`config.mk`:
```
export PLATFORM = ihp-sg13g2
export DESIGN_NAME = fifo_sync_stream
export DESIGN_NICKNAME = d
export VERILOG_FILES = /design/src/rtl/fifo_sync_stream_pkg.sv /design/src/rtl/fifo_sync_mem.sv /design/src/rtl/fifo_sync_stream.sv
export SDC_FILE = /design/constraint.sdc
export NUM_CORES = 1
export LEC_CHECK = 0
export BUFFER_PORTS_ARGS = -buffer_cell sg13g2_buf_2
export CORE_UTILIZATION = 31
export CTS_CLUSTER_DIAMETER = 30
export DETAILED_ROUTE_END_ITERATION = 6
export GPL_TIMING_DRIVEN = 1
export PLACE_DENSITY_LB_ADDON = 0.25
export SLEW_MARGIN = 20
export SYNTH_ARGS = -nofsm -noshare
export SYNTH_HDL_FRONTEND = slang
export SYNTH_SLANG_ARGS = --single-unit
```
`constraint.sdc`:
```
create_clock -name clk -period 2.6 [get_ports clk]
set_clock_uncertainty 0.15 [all_clocks]
set_input_delay 0.39 -clock clk [delete_from_list [all_inputs] [get_ports clk]]
set_output_delay 0.39 -clock clk [all_outputs]
set_load 0.05 [all_outputs]
```
`src/rtl/fifo_sync_stream_pkg.sv`:
```
// -----------------------------------------------------------------------------
// fifo_sync_stream_pkg
// Shared definitions for the synchronous streaming FIFO family: the legal
// depth/width window, the address-width derivation and the storage
// implementation selector used by fifo_sync_mem.
// -----------------------------------------------------------------------------
package fifo_sync_stream_pkg;

  localparam int cMIN_DEPTH = 4;
  localparam int cMAX_DEPTH = 65536;
  localparam int cMIN_WIDTH = 1;
  localparam int cMAX_WIDTH = 256;

  // Storage back-ends; only the RTL array is populated today.
  typedef enum logic {
    MEM_RTL         = 1'b0,
    MEM_XILINX_BRAM = 1'b1
  } memImplE;

  // A depth is legal when it is a power of two inside the supported window.
  function automatic bit isLegalDepth(input int depth);
    return (depth >= cMIN_DEPTH) && (depth <= cMAX_DEPTH) &&
           ((depth & (depth - 1)) == 0);
  endfunction

  function automatic bit isLegalWidth(input int width);
    return (width >= cMIN_WIDTH) && (width <= cMAX_WIDTH);
  endfunction

  function automatic int addrWidth(input int depth);
    return $clog2(depth);
  endfunction

endpackage

```
`src/rtl/fifo_sync_mem.sv`:
```
// -----------------------------------------------------------------------------
// fifo_sync_mem
// Simple dual-port storage for the sync FIFOs: one synchronous write port and
// one asynchronous read port. Contents are never reset.
//
// Ports:
//   clk      in   clock
//   we_i     in   write enable
//   waddr_i  in   write address
//   wdata_i  in   write data
//   raddr_i  in   read address
//   rdata_o  out  read data, combinational from raddr_i
// -----------------------------------------------------------------------------
module fifo_sync_mem
  import fifo_sync_stream_pkg::*;
#(
  parameter int      pDATA_WIDTH = 8,
  parameter int      pADDR_WIDTH = 5,
  parameter memImplE pIMPL       = MEM_RTL
) (
  input  logic                   clk,
  input  logic                   we_i,
  input  logic [pADDR_WIDTH-1:0] waddr_i,
  input  logic [pDATA_WIDTH-1:0] wdata_i,
  input  logic [pADDR_WIDTH-1:0] raddr_i,
  output logic [pDATA_WIDTH-1:0] rdata_o
);

  if (pIMPL == MEM_RTL) begin : gRtl
    logic [pDATA_WIDTH-1:0] mem_q [0:(2**pADDR_WIDTH)-1];

    // Plain write port; the array is left unreset so it can map to RAM.
    always_ff @(posedge clk) begin
      if (we_i) begin
        mem_q[waddr_i] <= wdata_i;
      end
    end

    assign rdata_o = mem_q[raddr_i];
  end else begin : gBram
    // Hook for a vendor BRAM wrapper; not populated yet.
    $error("fifo_sync_mem: MEM_XILINX_BRAM variant is not available yet");
    assign rdata_o = '0;
  end

endmodule

```
`src/rtl/fifo_sync_stream.sv`:
```
// -----------------------------------------------------------------------------
// fifo_sync_stream
// Single-clock FIFO between sample capture and the readout path. Power-of-two
// depth, exact fill count, programmable almost-full/almost-empty levels,
// synchronous flush, sticky overflow/underflow and a high-watermark.
//
// Ports (W = pADDR_WIDTH):
//   clk, rst_n            clock, asynchronous active-low reset
//   flush                 synchronous empty-the-FIFO command
//   clear_stats           clears overflow, underflow, max_count
//   wen, wdata            write request and data
//   full                  count == pDEPTH
//   almost_full_thresh    almost-full level (W+1 bits), 0 disables
//   almost_full           count >= almost_full_thresh
//   overflow              sticky: write attempted while full
//   ren, rdata            read request and data
//   empty                 count == 0
//   almost_empty_thresh   almost-empty level (W+1 bits)
//   almost_empty          count <= almost_empty_thresh
//   underflow             sticky: read attempted while empty
//   count                 fill level 0..pDEPTH
//   max_count             peak count since reset or clear_stats
// -----------------------------------------------------------------------------
module fifo_sync_stream
  import fifo_sync_stream_pkg::*;
#(
  parameter int pDATA_WIDTH  = 8,
  parameter int pDEPTH       = 32,
  parameter int pFALLTHROUGH = 0,
  // Derived from pDEPTH; leave at its default.
  parameter int pADDR_WIDTH  = addrWidth(pDEPTH)
) (
  input  logic                   clk,
  input  logic                   rst_n,
  input  logic                   flush,
  input  logic                   clear_stats,
  input  logic                   wen,
  input  logic [pDATA_WIDTH-1:0] wdata,
  output logic                   full,
  input  logic [pADDR_WIDTH:0]   almost_full_thresh,
  output logic                   almost_full,
  output logic                   overflow,
  input  logic                   ren,
  output logic [pDATA_WIDTH-1:0] rdata,
  output logic                   empty,
  input  logic [pADDR_WIDTH:0]   almost_empty_thresh,
  output logic                   almost_empty,
  output logic                   underflow,
  output logic [pADDR_WIDTH:0]   count,
  output logic [pADDR_WIDTH:0]   max_count
);

  if (!isLegalDepth(pDEPTH)) begin : gBadDepth
    $error("fifo_sync_stream: pDEPTH=%0d must be a power of two in 4..65536", pDEPTH);
  end
  if (!isLegalWidth(pDATA_WIDTH)) begin : gBadWidth
    $error("fifo_sync_stream: pDATA_WIDTH=%0d must be in 1..256", pDATA_WIDTH);
  end
  if (pADDR_WIDTH != addrWidth(pDEPTH)) begin : gBadAddr
    $error("fifo_sync_stream: pADDR_WIDTH must not be overridden");
  end

  localparam int PTR_W = pADDR_WIDTH + 1;
  localparam logic [PTR_W-1:0] cFULL_COUNT = PTR_W'(pDEPTH);

  logic [PTR_W-1:0]       wptr_q, wptr_d;
  logic [PTR_W-1:0]       rptr_q, rptr_d;
  logic [PTR_W-1:0]       max_count_q, max_count_d;
  logic                   overflow_q, overflow_d;
  logic                   underflow_q, underflow_d;
  logic [PTR_W-1:0]       countNow, countNext;
  logic                   fullNow, emptyNow;
  logic                   wrAccept, rdAccept;
  logic [pDATA_WIDTH-1:0] memRdata;

  // Fill level is the modular pointer difference; the extra wrap bit lets
  // full and empty be told apart without any pointer comparison.
  assign countNow = wptr_q - rptr_q;
  assign fullNow  = (countNow == cFULL_COUNT);
  assign emptyNow = (countNow == '0);

  // Accept/reject decisions use the pre-edge full/empty, so a read on a full
  // FIFO still blocks a simultaneous write and vice versa. Flush drops both
  // requests and suppresses the error flags for that cycle.
  always_comb begin
    wrAccept    = wen && !fullNow && !flush;
    rdAccept    = ren && !emptyNow && !flush;
    wptr_d      = wptr_q + PTR_W'(wrAccept);
    rptr_d      = rptr_q + PTR_W'(rdAccept);
    if (flush) begin
      wptr_d = '0;
      rptr_d = '0;
    end
    countNext   = wptr_d - rptr_d;
    overflow_d  = (wen && fullNow && !flush) || (overflow_q && !clear_stats);
    underflow_d = (ren && emptyNow && !flush) || (underflow_q && !clear_stats);
    max_count_d = max_count_q;
    if (clear_stats || (countNext > max_count_q)) begin
      max_count_d = countNext;
    end
  end

  always_ff @(posedge clk or negedge rst_n) begin
    if (!rst_n) begin
      wptr_q      <= '0;
      rptr_q      <= '0;
      max_count_q <= '0;
      overflow_q  <= 1'b0;
      underflow_q <= 1'b0;
    end else begin
      wptr_q      <= wptr_d;
      rptr_q      <= rptr_d;
      max_count_q <= max_count_d;
      overflow_q  <= overflow_d;
      underflow_q <= underflow_d;
    end
  end

  fifo_sync_mem #(
    .pDATA_WIDTH (pDATA_WIDTH),
    .pADDR_WIDTH (pADDR_WIDTH),
    .pIMPL       (MEM_RTL)
  ) uMem (
    .clk     (clk),
    .we_i    (wrAccept),
    .waddr_i (wptr_q[pADDR_WIDTH-1:0]),
    .wdata_i (wdata),
    .raddr_i (rptr_q[pADDR_WIDTH-1:0]),
    .rdata_o (memRdata)
  );

  if (pFALLTHROUGH != 0) begin : gFwft
    // Head of the queue is presented directly; meaningless while empty.
    assign rdata = memRdata;
  end else begin : gRegRead
    logic [pDATA_WIDTH-1:0] rdata_q;

    // Registered read holds its value across flushes and idle cycles.
    always_ff @(posedge clk or negedge rst_n) begin
      if (!rst_n) begin
        rdata_q <= '0;
      end else if (rdAccept) begin
        rdata_q <= memRdata;
      end
    end

    assign rdata = rdata_q;
  end

  assign count        = countNow;
  assign full         = fullNow;
  assign empty        = emptyNow;
  assign almost_full  = (almost_full_thresh != '0) && (countNow >= almost_full_thresh);
  assign almost_empty = (countNow <= almost_empty_thresh);
  assign overflow     = overflow_q;
  assign underflow    = underflow_q;
  assign max_count    = max_count_q;

endmodule

```
==> report_table.html, run 1 <==
<table>
<tr><th>Metric</th><th>Value</th></tr>
<tr><th colspan="2">Status</th></tr>
<tr><td>Result of the run</td><td>finished, violations left</td></tr>
<tr><td>Violated checks</td><td>max-fanout violations, negative setup slack</td></tr>
<tr><th colspan="2">Critical path</th></tr>
<tr><td>Startpoint of the lowest-slack register-to-register path</td><td>rptr_q[0]</td></tr>
<tr><td>Signal arrival time at the worst endpoint</td><td>2.78 ns</td></tr>
<tr><td>Register-to-register setup slack</td><td>-0.13 ns</td></tr>
<tr><td>Category of the worst setup path capture point</td><td>register</td></tr>
<tr><td>Worst Setup Start Kind</td><td>register</td></tr>
<tr><td>Worst Reg-to-Reg Cells</td><td>17</td></tr>
<tr><td>End of the worst register-to-register path</td><td>max_count[3]</td></tr>
<tr><td>Largest fanout on the critical path</td><td>5</td></tr>
<tr><td>Type of the worst setup path</td><td>register to register</td></tr>
<tr><td>Worst endpoint required time</td><td>2.65 ns</td></tr>
<tr><th colspan="2">Logic synthesis</th></tr>
<tr><td>Number of instances in the synthesized netlist</td><td>1056</td></tr>
<tr><td>Area of the mapped netlist</td><td>25590 um2</td></tr>
<tr><td>Prevailing post-synth register cell</td><td>sg13g2_dfrbpq_1</td></tr>
<tr><td>Fraction of the yosys area taken by sequential cells</td><td>0.5438</td></tr>
<tr><td>Yosys Warn Count</td><td>1</td></tr>
<tr><td>Number of distinct library cell variants in the gate-level netlist after synthesis</td><td>34</td></tr>
<tr><td>Syn avg cell area</td><td>24.23 um2</td></tr>
<tr><td>Yosys reg bits</td><td>284</td></tr>
<tr><th colspan="2">Timing</th></tr>
<tr><td>Slew Viols, Final</td><td>0</td></tr>
<tr><td>Final critical path time including I/O delays and setup</td><td>2.725 ns</td></tr>
<tr><td>Final number of setup-violating endpoints</td><td>4</td></tr>
<tr><td>Setup WS post-layout</td><td>-0.1251 ns</td></tr>
<tr><td>Max frequency</td><td>0.3670 GHz</td></tr>
<tr><td>Final-report hold violation count</td><td>0</td></tr>
<tr><td>Actual transition at the worst max-transition pin</td><td>0.5496 ns</td></tr>
<tr><td>Portion of the clock cycle consumed by the worst path in the final layout</td><td>1.048</td></tr>
<tr><td>Number of max-fanout violations in the final report</td><td>1</td></tr>
<tr><td>Rel. slew slack</td><td>0.7808</td></tr>
<tr><td>Unrepaired setup endpoints after global routing</td><td>true</td></tr>
<tr><th colspan="2">Clocking</th></tr>
<tr><td>Clock insertion delay at the later pin of the skew report</td><td>0.32 ns</td></tr>
<tr><td>Clock root cell</td><td>sg13g2_buf_16</td></tr>
<tr><td>Number of buffers added to fix hold violations after cts</td><td>0</td></tr>
<tr><td>Num Clock Sinks</td><td>284</td></tr>
<tr><td>CTS tree</td><td>done</td></tr>
<tr><td>Total clock buffers created by CTS</td><td>108</td></tr>
<tr><td>Clock transition at the registers of the reported paths</td><td>0.02 ns</td></tr>
<tr><td>Buffer levels on the longest clock path</td><td>3</td></tr>
<tr><td>Deepest level of the CTS H-tree</td><td>4</td></tr>
<tr><th colspan="2">Placement</th></tr>
<tr><td>Number of placed instances, taps included</td><td>1439</td></tr>
<tr><td>Final weighted congestion of routability-driven global placement</td><td>0.4422</td></tr>
<tr><td>Number of input and output port buffers inserted</td><td>51</td></tr>
<tr><td>Instance area at placement</td><td>28440 um2</td></tr>
<tr><td>HPWL after detailed placement</td><td>37420 um</td></tr>
<tr><th colspan="2">Power and ir drop</th></tr>
<tr><td>Reg power frac</td><td>0.361</td></tr>
<tr><td>Power share of the clock group</td><td>0.467</td></tr>
<tr><td>Static power due to leakage</td><td>3197 nW</td></tr>
<tr><td>Part of the total power dissipated in combinational logic</td><td>0.172</td></tr>
<tr><td>Int Power</td><td>14.65 mW</td></tr>
<tr><td>IR drop worst, VDD</td><td>7.969 mV</td></tr>
<tr><td>Switching part of the total</td><td>0.2176</td></tr>
<tr><td>Ratio of total power to cell area</td><td>544.1 nW/um2</td></tr>
<tr><td>Switching power</td><td>4.076 mW</td></tr>
<tr><th colspan="2">Finish</th></tr>
<tr><td>Number of nets at the end of the flow</td><td>1597</td></tr>
<tr><td>Most common library cell in the layout ignoring fill and taps</td><td>sg13g2_dfrbpq_1</td></tr>
<tr><td>Share of post-route cells with drive strength above 1</td><td>0.1591</td></tr>
<tr><td>Area overhead of the layout relative to synthesis</td><td>34.57%</td></tr>
<tr><td>Leading cell types in the layout, fill and taps excluded</td><td>sg13g2_dfrbpq_1, sg13g2_mux2_1, sg13g2_tiehi, sg13g2_buf_1, sg13g2_buf_16</td></tr>
<tr><td>Area used by multi-input combinational logic</td><td>10690 um2</td></tr>
<tr><td>Final non-filler cell area</td><td>34430 um2</td></tr>
<tr><td>Antenna Cells</td><td>0</td></tr>
<tr><td>Final cell count without fillers</td><td>1634</td></tr>
<tr><td>Flip-flop and latch area</td><td>13920 um2</td></tr>
<tr><td>Filler cells</td><td>4684</td></tr>
<tr><th colspan="2">Worst hold path</th></tr>
<tr><td>Hold Crit Endpoint</td><td>max_count[5]</td></tr>
<tr><td>Worst min-delay path startpoint</td><td>clear_stats</td></tr>
<tr><td>Tightest Hold Check Type</td><td>input port to register</td></tr>
<tr><td>Worst Hold Depth</td><td>3</td></tr>
<tr><th colspan="2">Global route</th></tr>
<tr><td>Antenna violations before repair</td><td>0</td></tr>
<tr><td>Vias in the first global route</td><td>10140</td></tr>
<tr><td>Wire length of the first global-routing pass</td><td>76300 um</td></tr>
<tr><td>Global-route congestion overflow total</td><td>0</td></tr>
<tr><td>GRT Total Usage</td><td>0.06465</td></tr>
<tr><td>Pin count of the biggest net entering global routing</td><td>17</td></tr>
<tr><th colspan="2">Route</th></tr>
<tr><td>Avg Vias per Cell</td><td>5.729</td></tr>
<tr><td>Routed WL per cell</td><td>31.35 um</td></tr>
<tr><td>Via count</td><td>9362</td></tr>
<tr><td>DRT antenna net count</td><td>0</td></tr>
<tr><td>DRC violation count after routing</td><td>0</td></tr>
<tr><td>Drt pass-1 iters</td><td>4</td></tr>
<tr><td>DRC marker count from the first detailed-route iteration</td><td>335</td></tr>
<tr><td>Total Routed Length</td><td>51230 um</td></tr>
<tr><th colspan="2">Floorplanning</th></tr>
<tr><td>Core Footprint</td><td>81240 um2</td></tr>
<tr><td>Row cnt</td><td>75</td></tr>
<tr><td>Die Footprint</td><td>103900 um2</td></tr>
<tr><td>Initial core utilization</td><td>0.3150</td></tr>
<tr><td>Die Ht</td><td>322.3 um</td></tr>
<tr><td>Tapcell Cnt</td><td>0</td></tr>
<tr><td>Top-Level Pins</td><td>52</td></tr>
<tr><td>Die Span X</td><td>322.3 um</td></tr>
<tr><th colspan="2">Job</th></tr>
<tr><td>Count of maximum capacitance violations</td><td>0</td></tr>
</table>
==> synthesized netlist by cell type, types with 4 or more instances <==
cell             instances  area [um2]
sg13g2_a21oi_1          33       299.4
sg13g2_buf_8             4       94.35
sg13g2_nand2b_1          7       63.50
sg13g2_inv_1            26       141.5
sg13g2_nand3_1          14       127.0
sg13g2_a221oi_1         11       159.7
sg13g2_buf_1            97       704.0
sg13g2_mux2_1          266        4826
sg13g2_dfrbpq_1        284       13910
sg13g2_nor2b_1          14       127.0
sg13g2_nor3_1            7       63.50
sg13g2_xor2_1            7       101.6
sg13g2_or2_1             4       36.29
sg13g2_and2_1           10       90.72
sg13g2_xnor2_1          24       348.4
sg13g2_buf_2             8       72.58
sg13g2_o21ai_1          21       190.5
sg13g2_mux4_1           79        3010
sg13g2_nor4_1            7       76.20
sg13g2_a21o_1            9       114.3
sg13g2_nor2_1           63       457.2
sg13g2_nand2_1          38       275.8
==> area by class of cell <==
| cell class | count | share of cell area |
|---|---|---|
| sequential | 284 | 0.4042 |
| multi-input combinational | 634 | 0.3105 |
| clock buffer | 120 | 0.1537 |
| timing repair buffer | 260 | 0.06323 |
| tie | 256 | 0.05396 |
| clock inverter | 53 | 0.009959 |
| inverter | 27 | 0.004532 |
==> kinds of logic after synthesis <==
family,Yosys count,share of synthesized area
compound gates,81,0.03340
simple gates,177,0.05815
buf+inv,137,0.04056
xor+xnor,31,0.01759
mux,345,0.3063
flops,284,0.5438
other cells,1,0.0002836
==> metal layers <==
layer   global-route usage  up-vias  wire [um]
Metal4            0.001516       10        638
Metal2              0.1527     4285      27140
Metal5                   0        -         15
Metal1                   -     4966          -
Metal3              0.1082      101      23430
==> registers in the layout, summed over array words and instances (netlist names) <==
name,count
uMem.gRtl.mem_q,256
wptr_q,6
underflow,1
rptr_q,6
overflow,1
max_count,6
rdata,8
==> power groups by stage <==
stage | clock (mW) | sequential [mW] | combinational (mW)
2_1_floorplan | 0 | 6.89 | 2.08
3_3_place_gp | 0 | 6.81 | 3.06
3_5_place_dp | 0 | 6.81 | 3.07
4_1_cts | 8.79 | 6.78 | 3.17
5_1_grt | 9.02 | 6.81 | 3.49
6_report | 8.74 | 6.77 | 3.22
==> per-stage QoR <==
step           hold WS, ns  TNS [ns]  power (mW)  setup WS (ns)  utilization
6_report            0.1370   -0.4961       18.73        -0.1251       0.4238
5_1_grt            0.09180    -1.420       19.32        -0.2841       0.4238
4_1_cts            0.08851   -0.2840       18.74       -0.07342       0.4212
3_5_place_dp        0.1559   -0.5932       9.882        -0.1513       0.3501
3_3_place_gp        0.1401   -0.3645       9.862       -0.09248       0.3501
2_1_floorplan       0.1486   -0.7815       8.969        -0.1955            -
==> timing repair <==
item                                    4_1_cts  5_1_grt
setup buffers                                12       13
resized for setup                            13       30
pin swaps                                    17       22
endpoints found under the setup margin        5       85
==> worst max-delay path, cell delays in order, from the launching register on <==
cell and delay [ns]:
sg13g2_dfrbpq_2 0.19, sg13g2_nor2b_2 0.12, sg13g2_o21ai_1 0.09, sg13g2_a21o_1 0.16, sg13g2_a21o_2 0.16, sg13g2_buf_2 0.09, sg13g2_a221oi_1 0.16, sg13g2_mux2_2 0.24
sg13g2_a21o_1 0.18, sg13g2_buf_1 0.11, sg13g2_nor3_1 0.13, sg13g2_buf_1 0.13, sg13g2_nand3_1 0.11, sg13g2_nand2_1 0.06, sg13g2_nor4_1 0.04, sg13g2_or3_1 0.17
sg13g2_a21oi_2 0.14, sg13g2_mux2_1 0.19
==> how the worst max path moves through the flow <==
stage,end,slack [ns],from
after floorplan,max_count[3],-0.20,rptr_q[0]
after global placement,max_count[1],-0.09,rptr_q[0]
after detailed placement,max_count[2],-0.15,rptr_q[0]
after CTS,max_count[3],-0.07,rptr_q[0]
after global routing,max_count[0],-0.28,rptr_q[0]
final,max_count[3],-0.13,rptr_q[0]
Note: power is estimated with default switching activity, not from simulation.
==> run 2, diff against run 1 <==
--- a/config.mk
+++ b/config.mk
@@ -14,4 +14,5 @@
 export SLEW_MARGIN = 20
 export SYNTH_ARGS = -nofsm -noshare
 export SYNTH_HDL_FRONTEND = slang
+export SYNTH_HIERARCHICAL = 1
 export SYNTH_SLANG_ARGS = --single-unit
==> run 2 against run 1 <==
Compared with the run above: critical endpoint is now max_count[2]; critical path type unchanged; via count up 8.8%; first-iteration DRC count increased by 34%; the flow still finishes with violations (max-fanout violations, negative setup slack); count of clock-buffer cells in the layout up 4; largest power group unchanged.
==> report_table.html, run 2 <==
<table>
<tr><th>Metric</th><th>Value</th></tr>
<tr><th colspan="2">Critical path</th></tr>
<tr><td>Worst endpoint required time</td><td>2.65 ns</td></tr>
<tr><td>Cells along the critical path</td><td>buf_2 -&gt; and2_1 -&gt; nand4_1 -&gt; and2_1 -&gt; a21oi_2 -&gt; buf_2 -&gt; o21ai_1 -&gt; a221oi_1 -&gt; nor3_2 -&gt; nor2b_2 -&gt; xnor2_1 -&gt; a221oi_1 -&gt; a21oi_1 -&gt; o21ai_1 -&gt; buf_2 -&gt; mux2_1</td></tr>
<tr><td>Register-to-register setup slack</td><td>-0.09 ns</td></tr>
<tr><td>Startpoint of the lowest-slack register-to-register path</td><td>wptr_q[3]</td></tr>
<tr><td>Most frequent CP cell</td><td>sg13g2_buf_2</td></tr>
<tr><td>Signal arrival time at the worst endpoint</td><td>2.74 ns</td></tr>
<tr><td>Worst Reg-to-Reg Cells</td><td>16</td></tr>
<tr><td>CP max stage delay</td><td>0.24 ns</td></tr>
<tr><td>Worst Path Buf+Inv</td><td>3</td></tr>
<tr><td>Worst Setup Start Kind</td><td>register</td></tr>
<tr><td>End of the worst register-to-register path</td><td>max_count[2]</td></tr>
<tr><td>Category of the worst setup path capture point</td><td>register</td></tr>
<tr><td>CP top delay family</td><td>compound AO/OA/AOI/OAI gates</td></tr>
<tr><td>Type of the worst setup path</td><td>register to register</td></tr>
<tr><td>Standard cell with the maximum stage delay on the critical path</td><td>sg13g2_dfrbpq_1</td></tr>
<tr><td>Largest fanout on the critical path</td><td>5</td></tr>
<tr><th colspan="2">Logic synthesis</th></tr>
<tr><td>Yosys reg bits</td><td>284</td></tr>
<tr><td>Library cell with the highest instance count after synthesis</td><td>sg13g2_mux2_1</td></tr>
<tr><td>Number of distinct library cell variants in the gate-level netlist after synthesis</td><td>41</td></tr>
<tr><td>Share of the synthesized netlist area taken by xor and xnor gates</td><td>0.01230</td></tr>
<tr><td>Syn avg cell area</td><td>22.74 um2</td></tr>
<tr><td>Post-synth top cells</td><td>sg13g2_mux2_1, sg13g2_dfrbpq_1, sg13g2_nor2_1</td></tr>
<tr><td>Prevailing post-synth register cell</td><td>sg13g2_dfrbpq_1</td></tr>
<tr><td>Main combinational cell family by area after synthesis</td><td>multiplexers</td></tr>
<tr><td>Compound-gate portion of the synthesized area</td><td>0.03339</td></tr>
<tr><td>Number of instances in the synthesized netlist</td><td>1194</td></tr>
<tr><td>Fraction of the yosys area taken by sequential cells</td><td>0.5124</td></tr>
<tr><td>Post-synth top area cell</td><td>sg13g2_dfrbpq_1</td></tr>
<tr><td>Synth top area share</td><td>0.5124</td></tr>
<tr><td>Yosys Warn Count</td><td>4</td></tr>
<tr><td>Cells taking the most area after synthesis</td><td>sg13g2_dfrbpq_1, sg13g2_mux2_1, sg13g2_mux4_1</td></tr>
<tr><td>Post-synthesis share of cell area spent on and, or, nand and nor gates</td><td>0.1063</td></tr>
<tr><td>Area of the mapped netlist</td><td>27150 um2</td></tr>
<tr><td>Multiplexer area fraction after synthesis</td><td>0.2666</td></tr>
<tr><th colspan="2">Clocking</th></tr>
<tr><td>Clock transition at the registers of the reported paths</td><td>0.02 ns</td></tr>
<tr><td>Clock insertion delay at the later pin of the skew report</td><td>0.33 ns</td></tr>
<tr><td>Deepest level of the CTS H-tree</td><td>4</td></tr>
<tr><td>Buffer levels on the longest clock path</td><td>3</td></tr>
<tr><td>CTS tree</td><td>done</td></tr>
<tr><td>Total clock buffers created by CTS</td><td>104</td></tr>
<tr><td>Clock root cell</td><td>sg13g2_buf_16</td></tr>
<tr><td>Num Clock Sinks</td><td>284</td></tr>
<tr><th colspan="2">Route</th></tr>
<tr><td>Sum of routed wire segments on Metal2</td><td>27010 um</td></tr>
<tr><td>Metal3 layer wire length in the routed design</td><td>24820 um</td></tr>
<tr><td>Total Routed Length</td><td>52590 um</td></tr>
<tr><td>Routed WL per cell</td><td>29.35 um</td></tr>
<tr><td>DRC violation count after routing</td><td>0</td></tr>
<tr><td>Via count</td><td>10190</td></tr>
<tr><td>Avg Vias per Cell</td><td>5.686</td></tr>
<tr><td>Metal4 wire length</td><td>764 um</td></tr>
<tr><td>Drt pass-1 iters</td><td>4</td></tr>
<tr><td>DRT antenna net count</td><td>0</td></tr>
<tr><td>DRC marker count from the first detailed-route iteration</td><td>449</td></tr>
<tr><th colspan="2">Timing</th></tr>
<tr><td>Number of max-fanout violations in the final report</td><td>1</td></tr>
<tr><td>Total Neg Setup Slack</td><td>-0.3892 ns</td></tr>
<tr><td>Setup WS post-layout</td><td>-0.09040 ns</td></tr>
<tr><td>Actual transition at the worst max-transition pin</td><td>0.4457 ns</td></tr>
<tr><td>Final-report hold violation count</td><td>0</td></tr>
<tr><td>Final number of setup-violating endpoints</td><td>5</td></tr>
<tr><td>Final critical path time including I/O delays and setup</td><td>2.690 ns</td></tr>
<tr><td>Max frequency</td><td>0.3717 GHz</td></tr>
<tr><td>Worst hold slack</td><td>0.1176 ns</td></tr>
<tr><td>Portion of the clock cycle consumed by the worst path in the final layout</td><td>1.035</td></tr>
<tr><td>Slew Viols, Final</td><td>0</td></tr>
<tr><td>Unrepaired setup endpoints after global routing</td><td>true</td></tr>
<tr><td>Rel. slew slack</td><td>0.8223</td></tr>
<tr><th colspan="2">Floorplanning</th></tr>
<tr><td>Die Ht</td><td>331.0 um</td></tr>
<tr><td>Tapcell Cnt</td><td>0</td></tr>
<tr><td>Row cnt</td><td>77</td></tr>
<tr><td>Die Span X</td><td>331.0 um</td></tr>
<tr><td>Core Footprint</td><td>86060 um2</td></tr>
<tr><td>Initial core utilization</td><td>0.3155</td></tr>
<tr><td>Die Footprint</td><td>109500 um2</td></tr>
<tr><td>Top-Level Pins</td><td>52</td></tr>
<tr><th colspan="2">Global route</th></tr>
<tr><td>GRT Total Usage</td><td>0.06316</td></tr>
<tr><td>Antenna violations before repair</td><td>0</td></tr>
<tr><td>Global-route congestion overflow total</td><td>0</td></tr>
<tr><td>Vias in the first global route</td><td>11190</td></tr>
<tr><td>Wire length of the first global-routing pass</td><td>79650 um</td></tr>
<tr><td>Pin count of the biggest net entering global routing</td><td>17</td></tr>
<tr><th colspan="2">Status</th></tr>
<tr><td>Result of the run</td><td>finished, violations left</td></tr>
<tr><td>Violated checks</td><td>max-fanout violations, negative setup slack</td></tr>
<tr><th colspan="2">Worst hold path</th></tr>
<tr><td>Tightest Hold Check Type</td><td>input port to asynchronous set/reset pin</td></tr>
<tr><th colspan="2">Finish</th></tr>
<tr><td>Core Util, Final</td><td>0.4102</td></tr>
<tr><td>Number of nets at the end of the flow</td><td>1751</td></tr>
<tr><td>Antenna Cells</td><td>0</td></tr>
<tr><td>Share of post-route cells with drive strength above 1</td><td>0.1590</td></tr>
<tr><td>Reg with most FFs</td><td>uMem/gRtl.mem_q</td></tr>
<tr><td>Number of flip-flops in the largest register</td><td>256</td></tr>
<tr><td>Area overhead of the layout relative to synthesis</td><td>30.00%</td></tr>
<tr><td>Most common library cell in the layout ignoring fill and taps</td><td>sg13g2_mux2_1</td></tr>
<tr><td>Leading cell types in the layout, fill and taps excluded</td><td>sg13g2_mux2_1, sg13g2_dfrbpq_1, sg13g2_tiehi, sg13g2_buf_1, sg13g2_buf_16</td></tr>
<tr><th colspan="2">Placement</th></tr>
<tr><td>Final weighted congestion of routability-driven global placement</td><td>0.5169</td></tr>
<tr><td>Number of input and output port buffers inserted</td><td>51</td></tr>
<tr><td>HPWL after detailed placement</td><td>39180 um</td></tr>
<tr><td>Placement-stage worst setup slack</td><td>-0.09683 ns</td></tr>
<tr><th colspan="2">Power and ir drop</th></tr>
<tr><td>Ratio of total power to cell area</td><td>512.8 nW/um2</td></tr>
<tr><td>Static power due to leakage</td><td>3441 nW</td></tr>
<tr><td>IR drop worst, VDD</td><td>6.749 mV</td></tr>
<tr><th colspan="2">Job</th></tr>
<tr><td>Count of maximum capacitance violations</td><td>0</td></tr>
</table>
## run 2: worst max-delay path by stage
| stage | cells past startpoint | slack, ns | end | from |
|---|---|---|---|---|
| after floorplan | 17 | -0.14 | max_count[1] | rptr_q[0] |
| after global placement | 18 | -0.06 | max_count[3] | wptr_q[0] |
| after detailed placement | 20 | -0.1 | max_count[2] | wptr_q[0] |
| after CTS | 19 | -0.05 | max_count[2] | wptr_q[0] |
| after global routing | 17 | -0.40 | max_count[2] | wptr_q[3] |
| final | 16 | -0.09 | max_count[2] | wptr_q[3] |
## run 2: final cells by class
class	count	area, um2
tie cells	256	1858
repair buffers	276	2248
fillers	5091	50760
flip-flops and latches	284	13920
inverters	22	125.2
clock inverters	49	328.4
clock buffers	124	5407
multi-input cells	781	11410
## run 2: report_power, final
group          internal, mW  switching [mW]
registers              6.46           0.141
logic                  1.17            1.42
clock network          6.69            2.21
## run 2: worst reg2reg max path, stage delays in order, from the launching register on
cell and delay [ns]:
sg13g2_dfrbpq_1 0.24, sg13g2_buf_2 0.14, sg13g2_and2_1 0.10, sg13g2_nand4_1 0.16, sg13g2_and2_1 0.16, sg13g2_a21oi_2 0.14
sg13g2_buf_2 0.14, sg13g2_o21ai_1 0.09, sg13g2_a221oi_1 0.20, sg13g2_nor3_2 0.10, sg13g2_nor2b_2 0.11, sg13g2_xnor2_1 0.13
sg13g2_a221oi_1 0.18, sg13g2_a21oi_1 0.10, sg13g2_o21ai_1 0.13, sg13g2_buf_2 0.13, sg13g2_mux2_1 0.17
## run 2: what timing repair did
action,4_1_cts,5_1_grt
cloned,0,0
setup buffers,7,20
pin swaps,18,32
gates resized for setup,11,17
hold endpoints to repair,0,0
endpoints found under the setup margin,5,13
hold buffers,0,0
## run 2: routing by layer
layer,track usage,vias up,part of all wire
Metal1,-,5427,-
Metal2,0.1437,4634,0.51
Metal3,0.1103,129,0.47
Metal4,0.001277,0,0.015
Metal5,0,-,0
## run 2: metrics by stage
step / instances / instance area (um2) / power (mW)
floorplan: 1449 / 29020 / 8.400
global placement: 1593 / 29230 / 9.040
detailed placement: 1593 / 29230 / 9.058
CTS: 1772 / 35080 / 18.05
global route: 1792 / 35300 / 18.64
finish: 1792 / 35300 / 18.10
## run 2: cell families after synthesis
group           count (synthesis)
xor+xnor                       23
mux                           357
flops                         284
buf+inv                       128
compound gates                 87
other cells                     1
simple gates                  314
